===== src/rtl/rr_arbiter_param.sv =====
// rr_arbiter_param: round-robin arbiter for NUM_REQ requesters with a
// programmable time slice. The arbiter skips idle requesters, and it releases a
// grant early when the owner drops its request. Every output is registered.
//
// Optional build macro: RR_ARB_LOCK_EN adds the `lock` input. While lock is
// high, quantum expiry is held off.
//
// Ports:
//   clk            system clock; all logic is clocked on posedge
//   reset          synchronous, active-high reset
//   request_queue  level-sensitive request bit per requester
//   lock           (RR_ARB_LOCK_EN only) holds the current grant past its quantum
//   grant_out      one-hot grant, or zero when idle
//   grant_valid    high when grant_out is nonzero
//   grant_idx      binary index of the owner; zero when idle
//   slice_expire   one-cycle pulse after a grant ends by quantum expiry
module rr_arbiter_param #(
    parameter int unsigned NUM_REQ      = 4,
    parameter int unsigned SLICE_CYCLES = 150000000,
    parameter int unsigned CNT_W        = 32,
    localparam int unsigned IDX_W       = (NUM_REQ > 1) ? $clog2(NUM_REQ) : 1
) (
    input  logic               clk,
    input  logic               reset,
    input  logic [NUM_REQ-1:0] request_queue,
`ifdef RR_ARB_LOCK_EN
    input  logic               lock,
`endif
    output logic [NUM_REQ-1:0] grant_out,
    output logic               grant_valid,
    output logic [IDX_W-1:0]   grant_idx,
    output logic               slice_expire
);

    localparam int unsigned     PW       = IDX_W + 1;
    localparam logic [CNT_W-1:0] CNT_LAST = CNT_W'(SLICE_CYCLES - 1);

    typedef enum logic [0:0] {
        ST_IDLE  = 1'b0,
        ST_GRANT = 1'b1
    } state_e;

    state_e               state_q, state_d;
    logic [IDX_W-1:0]     ptr_q, ptr_d;
    logic [CNT_W-1:0]     cnt_q, cnt_d;
    logic [NUM_REQ-1:0]   grant_q, grant_d;
    logic [IDX_W-1:0]     idx_q, idx_d;
    logic                 valid_q, valid_d;
    logic                 expire_q, expire_d;

    logic                 lock_c;
    logic                 drop_c;
    logic                 expiry_c;
    logic [IDX_W-1:0]     next_ptr_c;
    logic [PW-1:0]        pick_c;

`ifdef RR_ARB_LOCK_EN
    assign lock_c = lock;
`else
    assign lock_c = 1'b0;
`endif

    // First requester in the order start, start+1, ..., wrapping at NUM_REQ.
    // The result is {found, index}.
    function automatic logic [PW-1:0] pick(input logic [NUM_REQ-1:0] req,
                                           input logic [IDX_W-1:0]   start);
        logic             found;
        logic [IDX_W-1:0] win;
        logic [PW-1:0]    pos;
        found = 1'b0;
        win   = '0;
        for (int i = 0; i < NUM_REQ; i++) begin
            pos = {1'b0, start} + PW'(i);
            if (pos >= PW'(NUM_REQ)) begin
                pos = pos - PW'(NUM_REQ);
            end
            if (!found && req[pos[IDX_W-1:0]]) begin
                found = 1'b1;
                win   = pos[IDX_W-1:0];
            end
        end
        return {found, win};
    endfunction

    // State and output registers
    always_ff @(posedge clk) begin
        if (reset) begin
            state_q  <= ST_IDLE;
            ptr_q    <= '0;
            cnt_q    <= '0;
            grant_q  <= '0;
            idx_q    <= '0;
            valid_q  <= 1'b0;
            expire_q <= 1'b0;
        end else begin
            state_q  <= state_d;
            ptr_q    <= ptr_d;
            cnt_q    <= cnt_d;
            grant_q  <= grant_d;
            idx_q    <= idx_d;
            valid_q  <= valid_d;
            expire_q <= expire_d;
        end
    end

    // Next-state: arbitration, slice counting and release/handoff
    always_comb begin
        state_d    = state_q;
        ptr_d      = ptr_q;
        cnt_d      = cnt_q;
        grant_d    = grant_q;
        idx_d      = idx_q;
        valid_d    = valid_q;
        expire_d   = 1'b0;
        drop_c     = 1'b0;
        expiry_c   = 1'b0;
        next_ptr_c = ptr_q;
        pick_c     = '0;

        unique case (state_q)
            ST_IDLE: begin
                pick_c = pick(request_queue, ptr_q);
                cnt_d  = '0;
                if (pick_c[IDX_W]) begin
                    state_d = ST_GRANT;
                    grant_d = NUM_REQ'(1) << pick_c[IDX_W-1:0];
                    idx_d   = pick_c[IDX_W-1:0];
                    valid_d = 1'b1;
                end else begin
                    grant_d = '0;
                    idx_d   = '0;
                    valid_d = 1'b0;
                end
            end

            ST_GRANT: begin
                drop_c   = !request_queue[idx_q];
                // While locked, the counter sits at CNT_LAST and does not expire.
                expiry_c = (cnt_q == CNT_LAST) && !lock_c;
                if (!drop_c && !expiry_c) begin
                    if (cnt_q != CNT_LAST) begin
                        cnt_d = cnt_q + CNT_W'(1);
                    end
                end else begin
                    next_ptr_c = (idx_q == IDX_W'(NUM_REQ - 1)) ? '0
                                                                : idx_q + IDX_W'(1);
                    ptr_d    = next_ptr_c;
                    pick_c   = pick(request_queue, next_ptr_c);
                    // A request drop takes precedence, so only a pure expiry pulses.
                    expire_d = !drop_c;
                    cnt_d    = '0;
                    if (pick_c[IDX_W]) begin
                        grant_d = NUM_REQ'(1) << pick_c[IDX_W-1:0];
                        idx_d   = pick_c[IDX_W-1:0];
                        valid_d = 1'b1;
                    end else begin
                        state_d = ST_IDLE;
                        grant_d = '0;
                        idx_d   = '0;
                        valid_d = 1'b0;
                    end
                end
            end

            default: begin
                state_d = ST_IDLE;
            end
        endcase
    end

    assign grant_out    = grant_q;
    assign grant_valid  = valid_q;
    assign grant_idx    = idx_q;
    assign slice_expire = expire_q;

endmodule


===== config.mk =====
export PLATFORM = ihp-sg13g2
export DESIGN_NAME = rr_arbiter_param
export DESIGN_NICKNAME = d
export VERILOG_FILES = /design/src/rtl/rr_arbiter_param.sv
export SDC_FILE = /design/constraint.sdc
export NUM_CORES = 1
export LEC_CHECK = 0
export ABC_AREA = 1
export BUFFER_PORTS_ARGS = -buffer_cell sg13g2_buf_2
export CORE_MARGIN = 18
export CORE_UTILIZATION = 30
export DETAILED_ROUTE_END_ITERATION = 7
export PLACE_DENSITY = 0.55
export SLEW_MARGIN = 20
export SYNTH_ARGS = -nofsm -noshare
export SYNTH_HDL_FRONTEND = slang
export SYNTH_SLANG_ARGS = --single-unit
export TNS_END_PERCENT = 5

===== constraint.sdc =====
create_clock -name clk -period 1.7 [get_ports clk]
set_input_delay 0.34 -clock clk [delete_from_list [all_inputs] [get_ports clk]]
set_output_delay 0.34 -clock clk [all_outputs]
set_load 0.02 [all_outputs]

# Word-level counts from Yosys, hierarchy flattened
# Index checks and enable logic that the tools add are counted.
[classes]
mux = 87
n_lt_le_gt_ge = 17
n_bitwise = 2
addsub = 16
n_shift = 2
n_eq_ne = 5
n_reduce_logical = 16
[op_table]
columns = ["cell", "count"]
rows = [
  ["$mux 2", 35],
  ["$mux 32", 2],
  ["$pmux 32 s2", 1],
  ["$mux 1", 33],
  ["$add 32x1->32 const B", 1],
  ["$eq 32x28->1 const B", 1],
  ["$ne 32x28->1 const B", 1],
  ["$lt 2x3->1 const B", 9],
  ["$bmux 1 s2", 9],
  ["$ge 3x3->1 const B", 6],
  ["$sub 2x1->2 const B", 8],
  ["$add 2x2->3 const B", 4],
  ["$mux 4", 3],
  ["$pmux 4 s2", 1],
  ["$shl 1x2->4 const A", 2],
  ["$logic_and 1x1->1", 7],
  ["$logic_not 1->1", 7],
  ["$add 2x1->3 const B", 2],
  ["$ge 2x3->1 const B", 2],
  ["$pmux 1 s2", 2],
  ["$pmux 2 s2", 1],
  ["$ne 3x2->1 const B", 1],
  ["$reduce_or 3->1", 1],
  ["$add 2x1->2 const B", 1],
  ["other kinds (4)", 5],
]
[totals]
register_bits = 43
word_cells = 152

# Logic depth before layout (Yosys ltp)
# Gate-level depths: netlist of the first run.
[depth]
depth_word = 30
depth_mapped = 15
mapped_depth_nobuf = 14

# Worst setup path before layout of the first run
# OpenSTA, ideal clock, no wires.
[synth_timing]
path_type = "reg2reg"
from = "reg cnt_q[0]"
to = "reg cnt_q[28]"
required_time_ns = 1.583
setup_ns = 0.117
path_stages_with_launch = 13
arrival_ns = 1.693
slack_ns = -0.110
path_cell_list = "dfrbpq_1 nand3_1 nor3_2 nand4_1 nor3_2 nand4_1 nor2b_2 nand4_1 nor2_2 inv_2 nor3_2 nand3_1 and2_1"
[synth_between]
elab_chain_cells = 5
elab_cells_between_ends = 9
classes_between = "add/sub (1); eq/ne (3); mux (3); reduce/logical (2)"
[synth_rtl]
columns = ["item", "line", "text"]
rows = [
  ["start, declared", "45", "logic [CNT_W-1:0] cnt_q, cnt_d;"],
  ["start signal, assigned", "98", "cnt_q <= cnt_d;"],
  ["parallel branches: the longest is 5 deep, another holds $add 32x1->32", "n/a", ""],
]
# Parallel ways; which one is timed is not known. The select of a mux whose other input is x is not followed.
# A chain may end at the register's enable or synchronous reset.

# Final worst setup path of the first run
[layout_timing]
from = "reg cnt_q[1]"
to = "reg cnt_q[30]"
# Same word-level chain as after synthesis.

==> results of run 1 <==
## state kept, by name (all words and copies together) (netlist names)
signal and cells:
cnt_q 32, grant_out 4, grant_idx 2, ptr_q 2, grant_valid 1, slice_expire 1
state_q 1
## report_power, final
group / total, mW / switching, mW / internal, mW
sequential: 1.55 / 0.0489 / 1.50
combinational: 0.758 / 0.483 / 0.275
clock: 0.432 / 0.228 / 0.203
## worst paths after layout
path	startpoint	to	slack, ns	cells after the start
worst max-delay path	cnt_q[1]$_SDFF_PP0_	cnt_q[30]$_SDFF_PP0_	-0.06	12
worst min-delay path	reset	grant_valid$_SDFFE_PP0P_	0.28	2
worst max register to register	cnt_q[1]$_SDFF_PP0_	cnt_q[30]$_SDFF_PP0_	-0.06	12
worst min register to register	cnt_q[3]$_SDFF_PP0_	cnt_q[3]$_SDFF_PP0_	0.30	2
## final cells by class
class / count / area [um2]
Fill cell: 972 / 8810
Timing Repair Buffer: 44 / 390
Tie cell: 43 / 312
Inverter: 57 / 314
Clock inverter: 5 / 27.2
Multi-Input combinational cell: 203 / 1860
Sequential cell: 43 / 2110
Clock buffer: 9 / 131
## worst max-delay path, delay by kind of cell (launching register included)
| kind | cells | cell delay (ns) |
|---|---|---|
| and+or+nand+nor | 11 | 1.34 |
| DFF | 1 | 0.20 |
| buffers and inverters | 1 | 0.12 |
## cells in the mapped netlist
| library cell | count |
|---|---|
| nor4_1 | 6 |
| and2_1 | 2 |
| nand3b_1 | 1 |
| xnor2_1 | 4 |
| nor2_1 | 49 |
| nand2b_1 | 5 |
| buf_2 | 1 |
| o21ai_1 | 16 |
| nand4_1 | 9 |
| nand3_1 | 5 |
| nor2b_1 | 2 |
| tiehi | 1 |
| a22oi_1 | 4 |
| nand2_1 | 38 |
| a21o_1 | 1 |
| nor2_2 | 1 |
| nor3_1 | 26 |
| and3_1 | 4 |
| a221oi_1 | 2 |
| inv_2 | 1 |
| buf_1 | 3 |
| inv_1 | 56 |
| nor2b_2 | 1 |
| a21oi_1 | 21 |
| nor3_2 | 6 |
| dfrbpq_1 | 43 |
## kinds of logic (layout without fill, tap and decap cells)
kind of cell | after synthesis | after routing | synth area share, %
xor gates and xnor gates | 4 | 4 | 1.36
AOI/OAI and AO/OA | 44 | 44 | 9.84
buffers and inverters | 61 | 115 | 8.02
and+or+nand+nor | 155 | 155 | 31.4
other | 1 | 43 | 0.170
DFF | 43 | 43 | 49.2
## per-layer routing
metal	GRT usage, %	share of wire, %	vias up
Metal5	0	0	-
Metal4	0.0571	1.8	0
Metal3	6.53	42	29
Metal2	10.8	57	852
Metal1	-	-	1180
## through the flow
step / cell area (um2) / TNS, ns / total power, mW
CTS: 5130 / -0.202 / 2.77
finish: 5140 / -0.166 / 2.74
detailed placement: 4930 / -0.229 / 2.33
global route: 5140 / -4.97 / 2.93
global placement: 4930 / 0 / 2.31
floorplan: 4580 / -1.21 / 2.09
## timing repair
item                       in CTS  in global routing
gates cloned                    0                  0
setup endpoints to repair      18                 38
setup buffers                   1                  0
gates resized for setup         5                  4
pin swaps                       1                  0
==> flow_summary.ini, run 1 <==
[run_status]
outcome = complete, but fails checks
violations = setup timing

[global_route]
antenna_found_initial = 0
grt_pass1_wl_um = 11600
grt_max_degree = 9
first_global_vias = 2052
grt-ovfl-total = 0
grtUsageTotal_pct = 4.23

[timing]
max_slew_margin_pct = 89.0
tightest_slew_ns = 0.276
fin_hold_ws_ns = 0.282
max_freq_mhz = 567
fin_crit_sh_pct = 104
final_hold_viol_count = 0
drv_fanout = 0
slew_viol_final = 0
rsz0062_at_grt = true
finalCriticalPeriod_ns = 1.76
finalWorstSetupSlack_ns = -0.0632
fin_skew_ns = 0.00273
finalSetupViolations = 6

[worst_setup_path]
cp-end-kind = flop
critical_path_class = reg -> reg
critPathMaxFanout = 5
crit_required_ns = 1.82
critPathSlowestCell = dfrbpq_2
crit_path_start_kind = flop
slowest_delay_ns = 0.20
cp_cell_sequence = nand3_1, nor3_2, nand4_1, nor3_2, nand4_1, buf_1, nor3_2, nand4_1, nor3_2, nand2_1, nand2_1, and3_1
timing.critical_path.mode_cell = nor3_2
cp.arrival_ns = 1.88

[place]
port_buffers = 13
place_congestion = 0.451
dp_cells = 389
hpwl_um = 5580
dp_slack_ns = -0.0522

[route]
drtPass1Iterations = 4
wl_metal2_um = 3900
wl_um = 6890
viasPerCell = 5.10
routedWlPerCell_um = 17.1
detail-route-antenna-nets = 0
dr_wl_metal4_um = 126
drt_iter0_markers = 109
wl_metal3_um = 2860
vias = 2061
drc = 0

[power_and_ir_drop]
p_leak_nw = 550
cellPowerDensity_nw_per_um2 = 532
ir_worst_vdd_mv = 10.6

[die]
core_area_um2 = 13900
die_h_um = 155
rows = 31
die_w_um = 155
die_area_um2 = 24200
tap_cells = 0
initial_utilization_pct = 30.7
io_pins = 14

[clock_tree]
cts_hold_buf = 0
cts_tree = built
cts_sinks = 43
numCtsBuffers = 9
cts_root_buf = buf_4
cts.clk_slew.worst_paths_ns = 0.04
clkLatencyLatePin_ns = 0.23
htreeDepth = 3
cts_max_path_buffers = 2

[finish]
drive_above_1_share_pct = 11.1
final_common_cell = inv_1
final_cell_mix = 60 x inv_1, 49 x nor2_1, 43 x tiehi, 42 x dfrbpq_1, 38 x nand2_1
diodes = 0
fin_util_pct = 36.9
final_cell_count_no_fill = 404
area_delta_synth_final_pct = 20.2
nets = 407

[synthesis]
synth_cell_types = 26
synth_area_leaders = dfrbpq_1 49%, nor2_1 8.3%, inv_1 7.1%
netlist_instances = 308
synthesis.area_um2 = 4280
synth_top_area_share_pct = 49.2
syn_avg_cell_area_um2 = 13.9
yosys_register_bits = 43
synth_warnings = 1
synth_largest_area_cell = dfrbpq_1
yosysSeqAreaShare_pct = 49.2

[hold_path]
hold_class = in -> reg

[flow_run]
cap_violations = 0
Note: power is estimated with default switching activity, not from simulation.
==> run 2: changes to the inputs <==
--- a/config.mk
+++ b/config.mk
@@ -9,3 +9,3 @@
 export BUFFER_PORTS_ARGS = -buffer_cell sg13g2_buf_2
-export CORE_MARGIN = 18
+export CORE_MARGIN = 20
 export CORE_UTILIZATION = 30
==> constraint.sdc (replaced) <==
create_clock -name clk -period 1.7 [get_ports clk]
set_input_delay 0.17 -clock clk [delete_from_list [all_inputs] [get_ports clk]]
set_output_delay 0.17 -clock clk [all_outputs]
set_load 0.02 [all_outputs]
==> run 2 against run 1 <==
Net effect: the flow still finishes with violations (setup timing); fmax increased by 1.5%; via count increased by 2.1%; highest routed layer unchanged; count of clock-buffer cells in the layout unchanged; first-iteration DRC count decreased by 21%; largest power group unchanged.
==> flow_summary.ini, run 2 (synthesis results as in run 1) <==
[worst_setup_path]
critPathMaxFanout = 4
crit_path_start_kind = flop
slowest_delay_ns = 0.19
critPathSlowestCell = dfrbpq_1
cp-end-kind = flop
cp.arrival_ns = 1.84
crit_required_ns = 1.81
cp_cell_sequence = nand3_1, nor3_2, nand4_1, nor3_2, nand4_1, buf_2, nor2b_2, nand4_1, buf_2, nor2_2, inv_2, nor3_2, nand3_1, a21oi_1
critical_path_class = reg -> reg

[route]
drtPass1Iterations = 4
vias = 2105
drt_iter0_markers = 86
detail-route-antenna-nets = 0
drc = 0
wl_um = 6870
viasPerCell = 5.21
routedWlPerCell_um = 17.0

[finish]
seq_area_um2 = 2110
top_register = cnt_q
final_cell_mix = 60 x inv_1, 47 x nor2_1, 43 x tiehi, 41 x dfrbpq_1, 38 x nand2_1
fin_area_um2 = 5130
multiInputGateArea_um2 = 1860
drive_above_1_share_pct = 11.6
area_delta_synth_final_pct = 19.8
nFillCells = 914
fin_util_pct = 38.0
largest_reg_flops = 32
nets = 407
diodes = 0
final_common_cell = inv_1

[clock_tree]
numCtsBuffers = 9
cts_hold_buf = 0
clkLatencyLatePin_ns = 0.23
cts_max_path_buffers = 2
htreeDepth = 3
cts.clk_slew.worst_paths_ns = 0.05
cts_tree = built
cts_root_buf = buf_4
cts_sinks = 43

[timing]
slew_viol_final = 0
max_slew_margin_pct = 87.9
fin_crit_sh_pct = 102
tightest_slew_ns = 0.303
fin_hold_ws_ns = 0.119
fin_skew_ns = 0.00417
drv_fanout = 0
max_freq_mhz = 576
rsz0062_at_grt = true
final_hold_viol_count = 0
finalSetupViolations = 5
finalCriticalPeriod_ns = 1.74
finalWorstSetupSlack_ns = -0.0365

[power_and_ir_drop]
pwr-share-clk_pct = 15.9
power_mw = 2.74
p_int_mw = 1.97
cellPowerDensity_nw_per_um2 = 535
ir_worst_vdd_mv = 10.7
swShare_pct = 28.1
p_switching_mw = 0.771
comb_power_share_pct = 27.5
seq_power_share_pct = 56.6
p_leak_nw = 528

[die]
rows = 30
initial_utilization_pct = 31.7
die_w_um = 159
die_area_um2 = 25400
core_area_um2 = 13500
tap_cells = 0
io_pins = 14
die_h_um = 159

[place]
place_congestion = 0.493
port_buffers = 13
placement.cell_area_um2 = 4890
hpwl_um = 5510

[hold_path]
hold_class = in -> reg

[global_route]
grt-ovfl-total = 0
antenna_found_initial = 0
first_global_vias = 2159
grt_max_degree = 9
grtUsageTotal_pct = 3.89
grt_pass1_wl_um = 11700

[flow_run]
cap_violations = 0

[run_status]
violations = setup timing
outcome = complete, but fails checks
==> run 2: changes by cell type in the layout (fill, tap and decap cells not counted) <==
cell / before / now
a21oi_1: 20 / 21
a21oi_2: 1 / 0
buf_2: 17 / 19
buf_4: 10 / 9
buf_8: 2 / 1
dfrbpq_1: 42 / 41
dfrbpq_2: 1 / 2
nor2_1: 49 / 47
nor2_2: 1 / 3
==> run 2: power by group through the flow <==
stage,combinational (mW),clock [mW],sequential [mW]
after floorplan,0.501,0,1.59
after global placement,0.741,0,1.57
after detailed placement,0.752,0,1.57
after CTS,0.756,0.456,1.55
after global routing,0.873,0.498,1.56
final,0.753,0.437,1.55
==> run 2: timing repair <==
action	4_1_cts	5_1_grt
pin swaps	2	3
gates cloned	0	0
resized for setup	3	8
setup endpoints to repair	29	39
setup buffers	2	2
==> run 2: layout make-up <==
class / instances / share of cell area, %
tie: 43 / 6.09
multi-input combinational: 203 / 36.3
clock inverter: 5 / 0.531
inverter: 57 / 6.12
sequential: 43 / 41.2
clock buffer: 9 / 2.55
timing repair buffer: 44 / 7.22
==> run 2: critical path: cells and delay by family, from the launching register on <==
family | cells | cell delay (ns)
AOI/OAI and AO/OA | 1 | 0.08
buffers and inverters | 3 | 0.26
DFF | 1 | 0.19
and+or+nand+nor | 10 | 1.07
==> run 2: through the flow <==
stage	std cells	setup TNS, ns	setup WS (ns)
4_1_cts	402	-0.149	-0.0540
5_1_grt	404	-2.14	-0.221
6_report	404	-0.149	-0.0365
2_1_floorplan	350	-1.21	-0.110
3_5_place_dp	386	-0.958	-0.0909
3_3_place_gp	386	-0.653	-0.0555
==> run 2: routing by layer <==
layer   vias to the layer above  global-route usage, %  wire length, um
Metal1                     1182                      -                -
Metal2                      902                   9.88             3850
Metal3                       21                   6.12             2930
Metal4                        0                      0               89
Metal5                        -                      0                0
==> run 2: path summary, 6_finish.rpt <==
check / from / to / slack, ns / cells past startpoint
setup / recovery: cnt_q[2]$_SDFF_PP0_ / cnt_q[29]$_SDFF_PP0_ / -0.04 / 14
hold / removal: reset / grant_idx[0]$_SDFFE_PP0P_ / 0.12 / 2
setup reg to reg: cnt_q[2]$_SDFF_PP0_ / cnt_q[29]$_SDFF_PP0_ / -0.04 / 14
hold reg to reg: cnt_q[3]$_SDFF_PP0_ / cnt_q[3]$_SDFF_PP0_ / 0.30 / 2
==> run 3: changes to the inputs <==
- SETUP_SLACK_MARGIN: not set -> 0.15
- SLEW_MARGIN: 20 -> not set
==> run 3 against run 2 <==
Net effect: the flow still finishes with violations (setup timing); flip-flop and latch count is the same; power grew 0.55%; register-to-register slack got worse by 0.08 ns; utilization increased by 0.59 points.
==> flow_summary.ini, run 3 (synthesis results as in run 1) <==
[global_route]
grt_pass1_wl_um = 11900
antenna_found_initial = 0
first_global_vias = 2195
grt_max_degree = 9
grt-ovfl-total = 0
grtUsageTotal_pct = 3.95

[worst_setup_path]
r2r_cells = 15
critPathMaxFanout = 3
critical_path_class = reg -> reg
crit_required_ns = 1.80
cp-end-kind = flop
cp.arrival_ns = 1.92
crit_path_start_kind = flop

[timing]
max_freq_mhz = 549
fin_skew_ns = 0.00446
slew_viol_final = 0
max_slew_margin_pct = 88.2
drv_fanout = 0
fin_crit_sh_pct = 107
final_hold_viol_count = 0
finalSetupViolations = 10
rsz0062_at_grt = true
tightest_slew_ns = 0.297
finalWorstSetupSlack_ns = -0.121
finalCriticalPeriod_ns = 1.82

[place]
dp_slack_ns = -0.0909
place_congestion = 0.493
dp_cells = 386
hpwl_um = 5510
port_buffers = 13
placement.cell_area_um2 = 4890

[power_and_ir_drop]
p_int_mw = 1.97
ir_worst_vdd_mv = 6.79
swShare_pct = 28.3
comb_power_share_pct = 27.9
cellPowerDensity_nw_per_um2 = 529
pwr-share-clk_pct = 15.9
seq_power_share_pct = 56.3
p_leak_nw = 525
p_switching_mw = 0.781

[route]
routedWlPerCell_um = 17.3
vias = 2155
wl_um = 7140
detail-route-antenna-nets = 0
drtPass1Iterations = 4
drc = 0
drt_iter0_markers = 96
viasPerCell = 5.23

[finish]
diodes = 0
fin_area_um2 = 5210
final_common_cell = inv_1
nFillCells = 907
top_register = cnt_q
largest_reg_flops = 32
final_cell_mix = 59 x inv_1, 46 x nor2_1, 43 x tiehi, 41 x dfrbpq_1, 36 x nand2_1
area_delta_synth_final_pct = 21.7
nets = 415
drive_above_1_share_pct = 12.9
final_cell_count_no_fill = 412

[die]
io_pins = 14
die_area_um2 = 25400
initial_utilization_pct = 31.7
die_h_um = 159
rows = 30
tap_cells = 0
core_area_um2 = 13500
die_w_um = 159

[run_status]
outcome = complete, but fails checks
violations = setup timing

[clock_tree]
cts_root_buf = buf_4
cts_max_path_buffers = 2
numCtsBuffers = 9
htreeDepth = 3
cts_sinks = 43
cts.clk_slew.worst_paths_ns = 0.05
clkLatencyLatePin_ns = 0.23
cts_hold_buf = 0
cts_tree = built

[hold_path]
hold_depth = 2
hold_class = in -> reg

[flow_run]
cap_violations = 0
-- run 3: metal layers --
layer | global-route usage [%] | routed length, um
Metal5 | 0 | 0
Metal4 | 0 | 73
Metal3 | 6.17 | 2990
Metal2 | 10.1 | 4080
-- run 3: area by class of cell --
class                   count  area, um2  share of cell area [%]
flip-flops and latches     43       2110                    40.5
multi-input cells         203       1880                    36.1
repair buffers             52        430                    8.26
inverters                  57        316                    6.06
tie cells                  43        312                    6.00
clock buffers               9        131                    2.51
clock inverters             5       27.2                   0.523
-- run 3: critical path: stages, from the launching register on --
cell,delay (ns)
dfrbpq_1,0.19
nand3_1,0.11
nor3_2,0.10
nand4_1,0.16
nor3_2,0.11
nand4_1,0.13
buf_2,0.11
nor2b_2,0.06
nand4_1,0.11
buf_2,0.12
nor2_2,0.08
inv_2,0.05
nor3_2,0.12
buf_1,0.11
nor2_1,0.04
nor3_1,0.07
-- run 3: power groups by stage --
stage | Sequential (mW) | Combinational, mW | Clock, mW
4_1_cts | 1.55 | 0.760 | 0.456
5_1_grt | 1.56 | 0.886 | 0.498
3_5_place_dp | 1.57 | 0.752 | 0
3_3_place_gp | 1.57 | 0.741 | 0
2_1_floorplan | 1.59 | 0.501 | 0
6_report | 1.55 | 0.768 | 0.437
-- run 3: final timing paths --
path,start,to,slack (ns)
worst max-delay path,cnt_q[2]$_SDFF_PP0_,cnt_q[25]$_SDFF_PP0_,-0.12
worst min-delay path,reset,grant_idx[0]$_SDFFE_PP0P_,0.12
worst max register to register,cnt_q[2]$_SDFF_PP0_,cnt_q[25]$_SDFF_PP0_,-0.12
worst min register to register,cnt_q[3]$_SDFF_PP0_,cnt_q[3]$_SDFF_PP0_,0.30
-- run 3: through the flow --
stage                     power (mW)  TNS, ns  hold WS [ns]  util [%]
final                           2.75   -0.720         0.119      38.6
after global routing            2.94    -2.89         0.111      38.6
after CTS                       2.76   -0.141         0.111      37.9
after detailed placement        2.32   -0.958         0.288      36.2
after global placement          2.31   -0.653         0.285      36.2
after floorplan                 2.09    -1.21         0.223         -
-- run 3: what timing repair did --
item / in CTS / in global routing
setup buffers: 7 / 5
endpoints found under the setup margin: 40 / 41
gates resized for setup: 7 / 10
pin swaps: 7 / 9
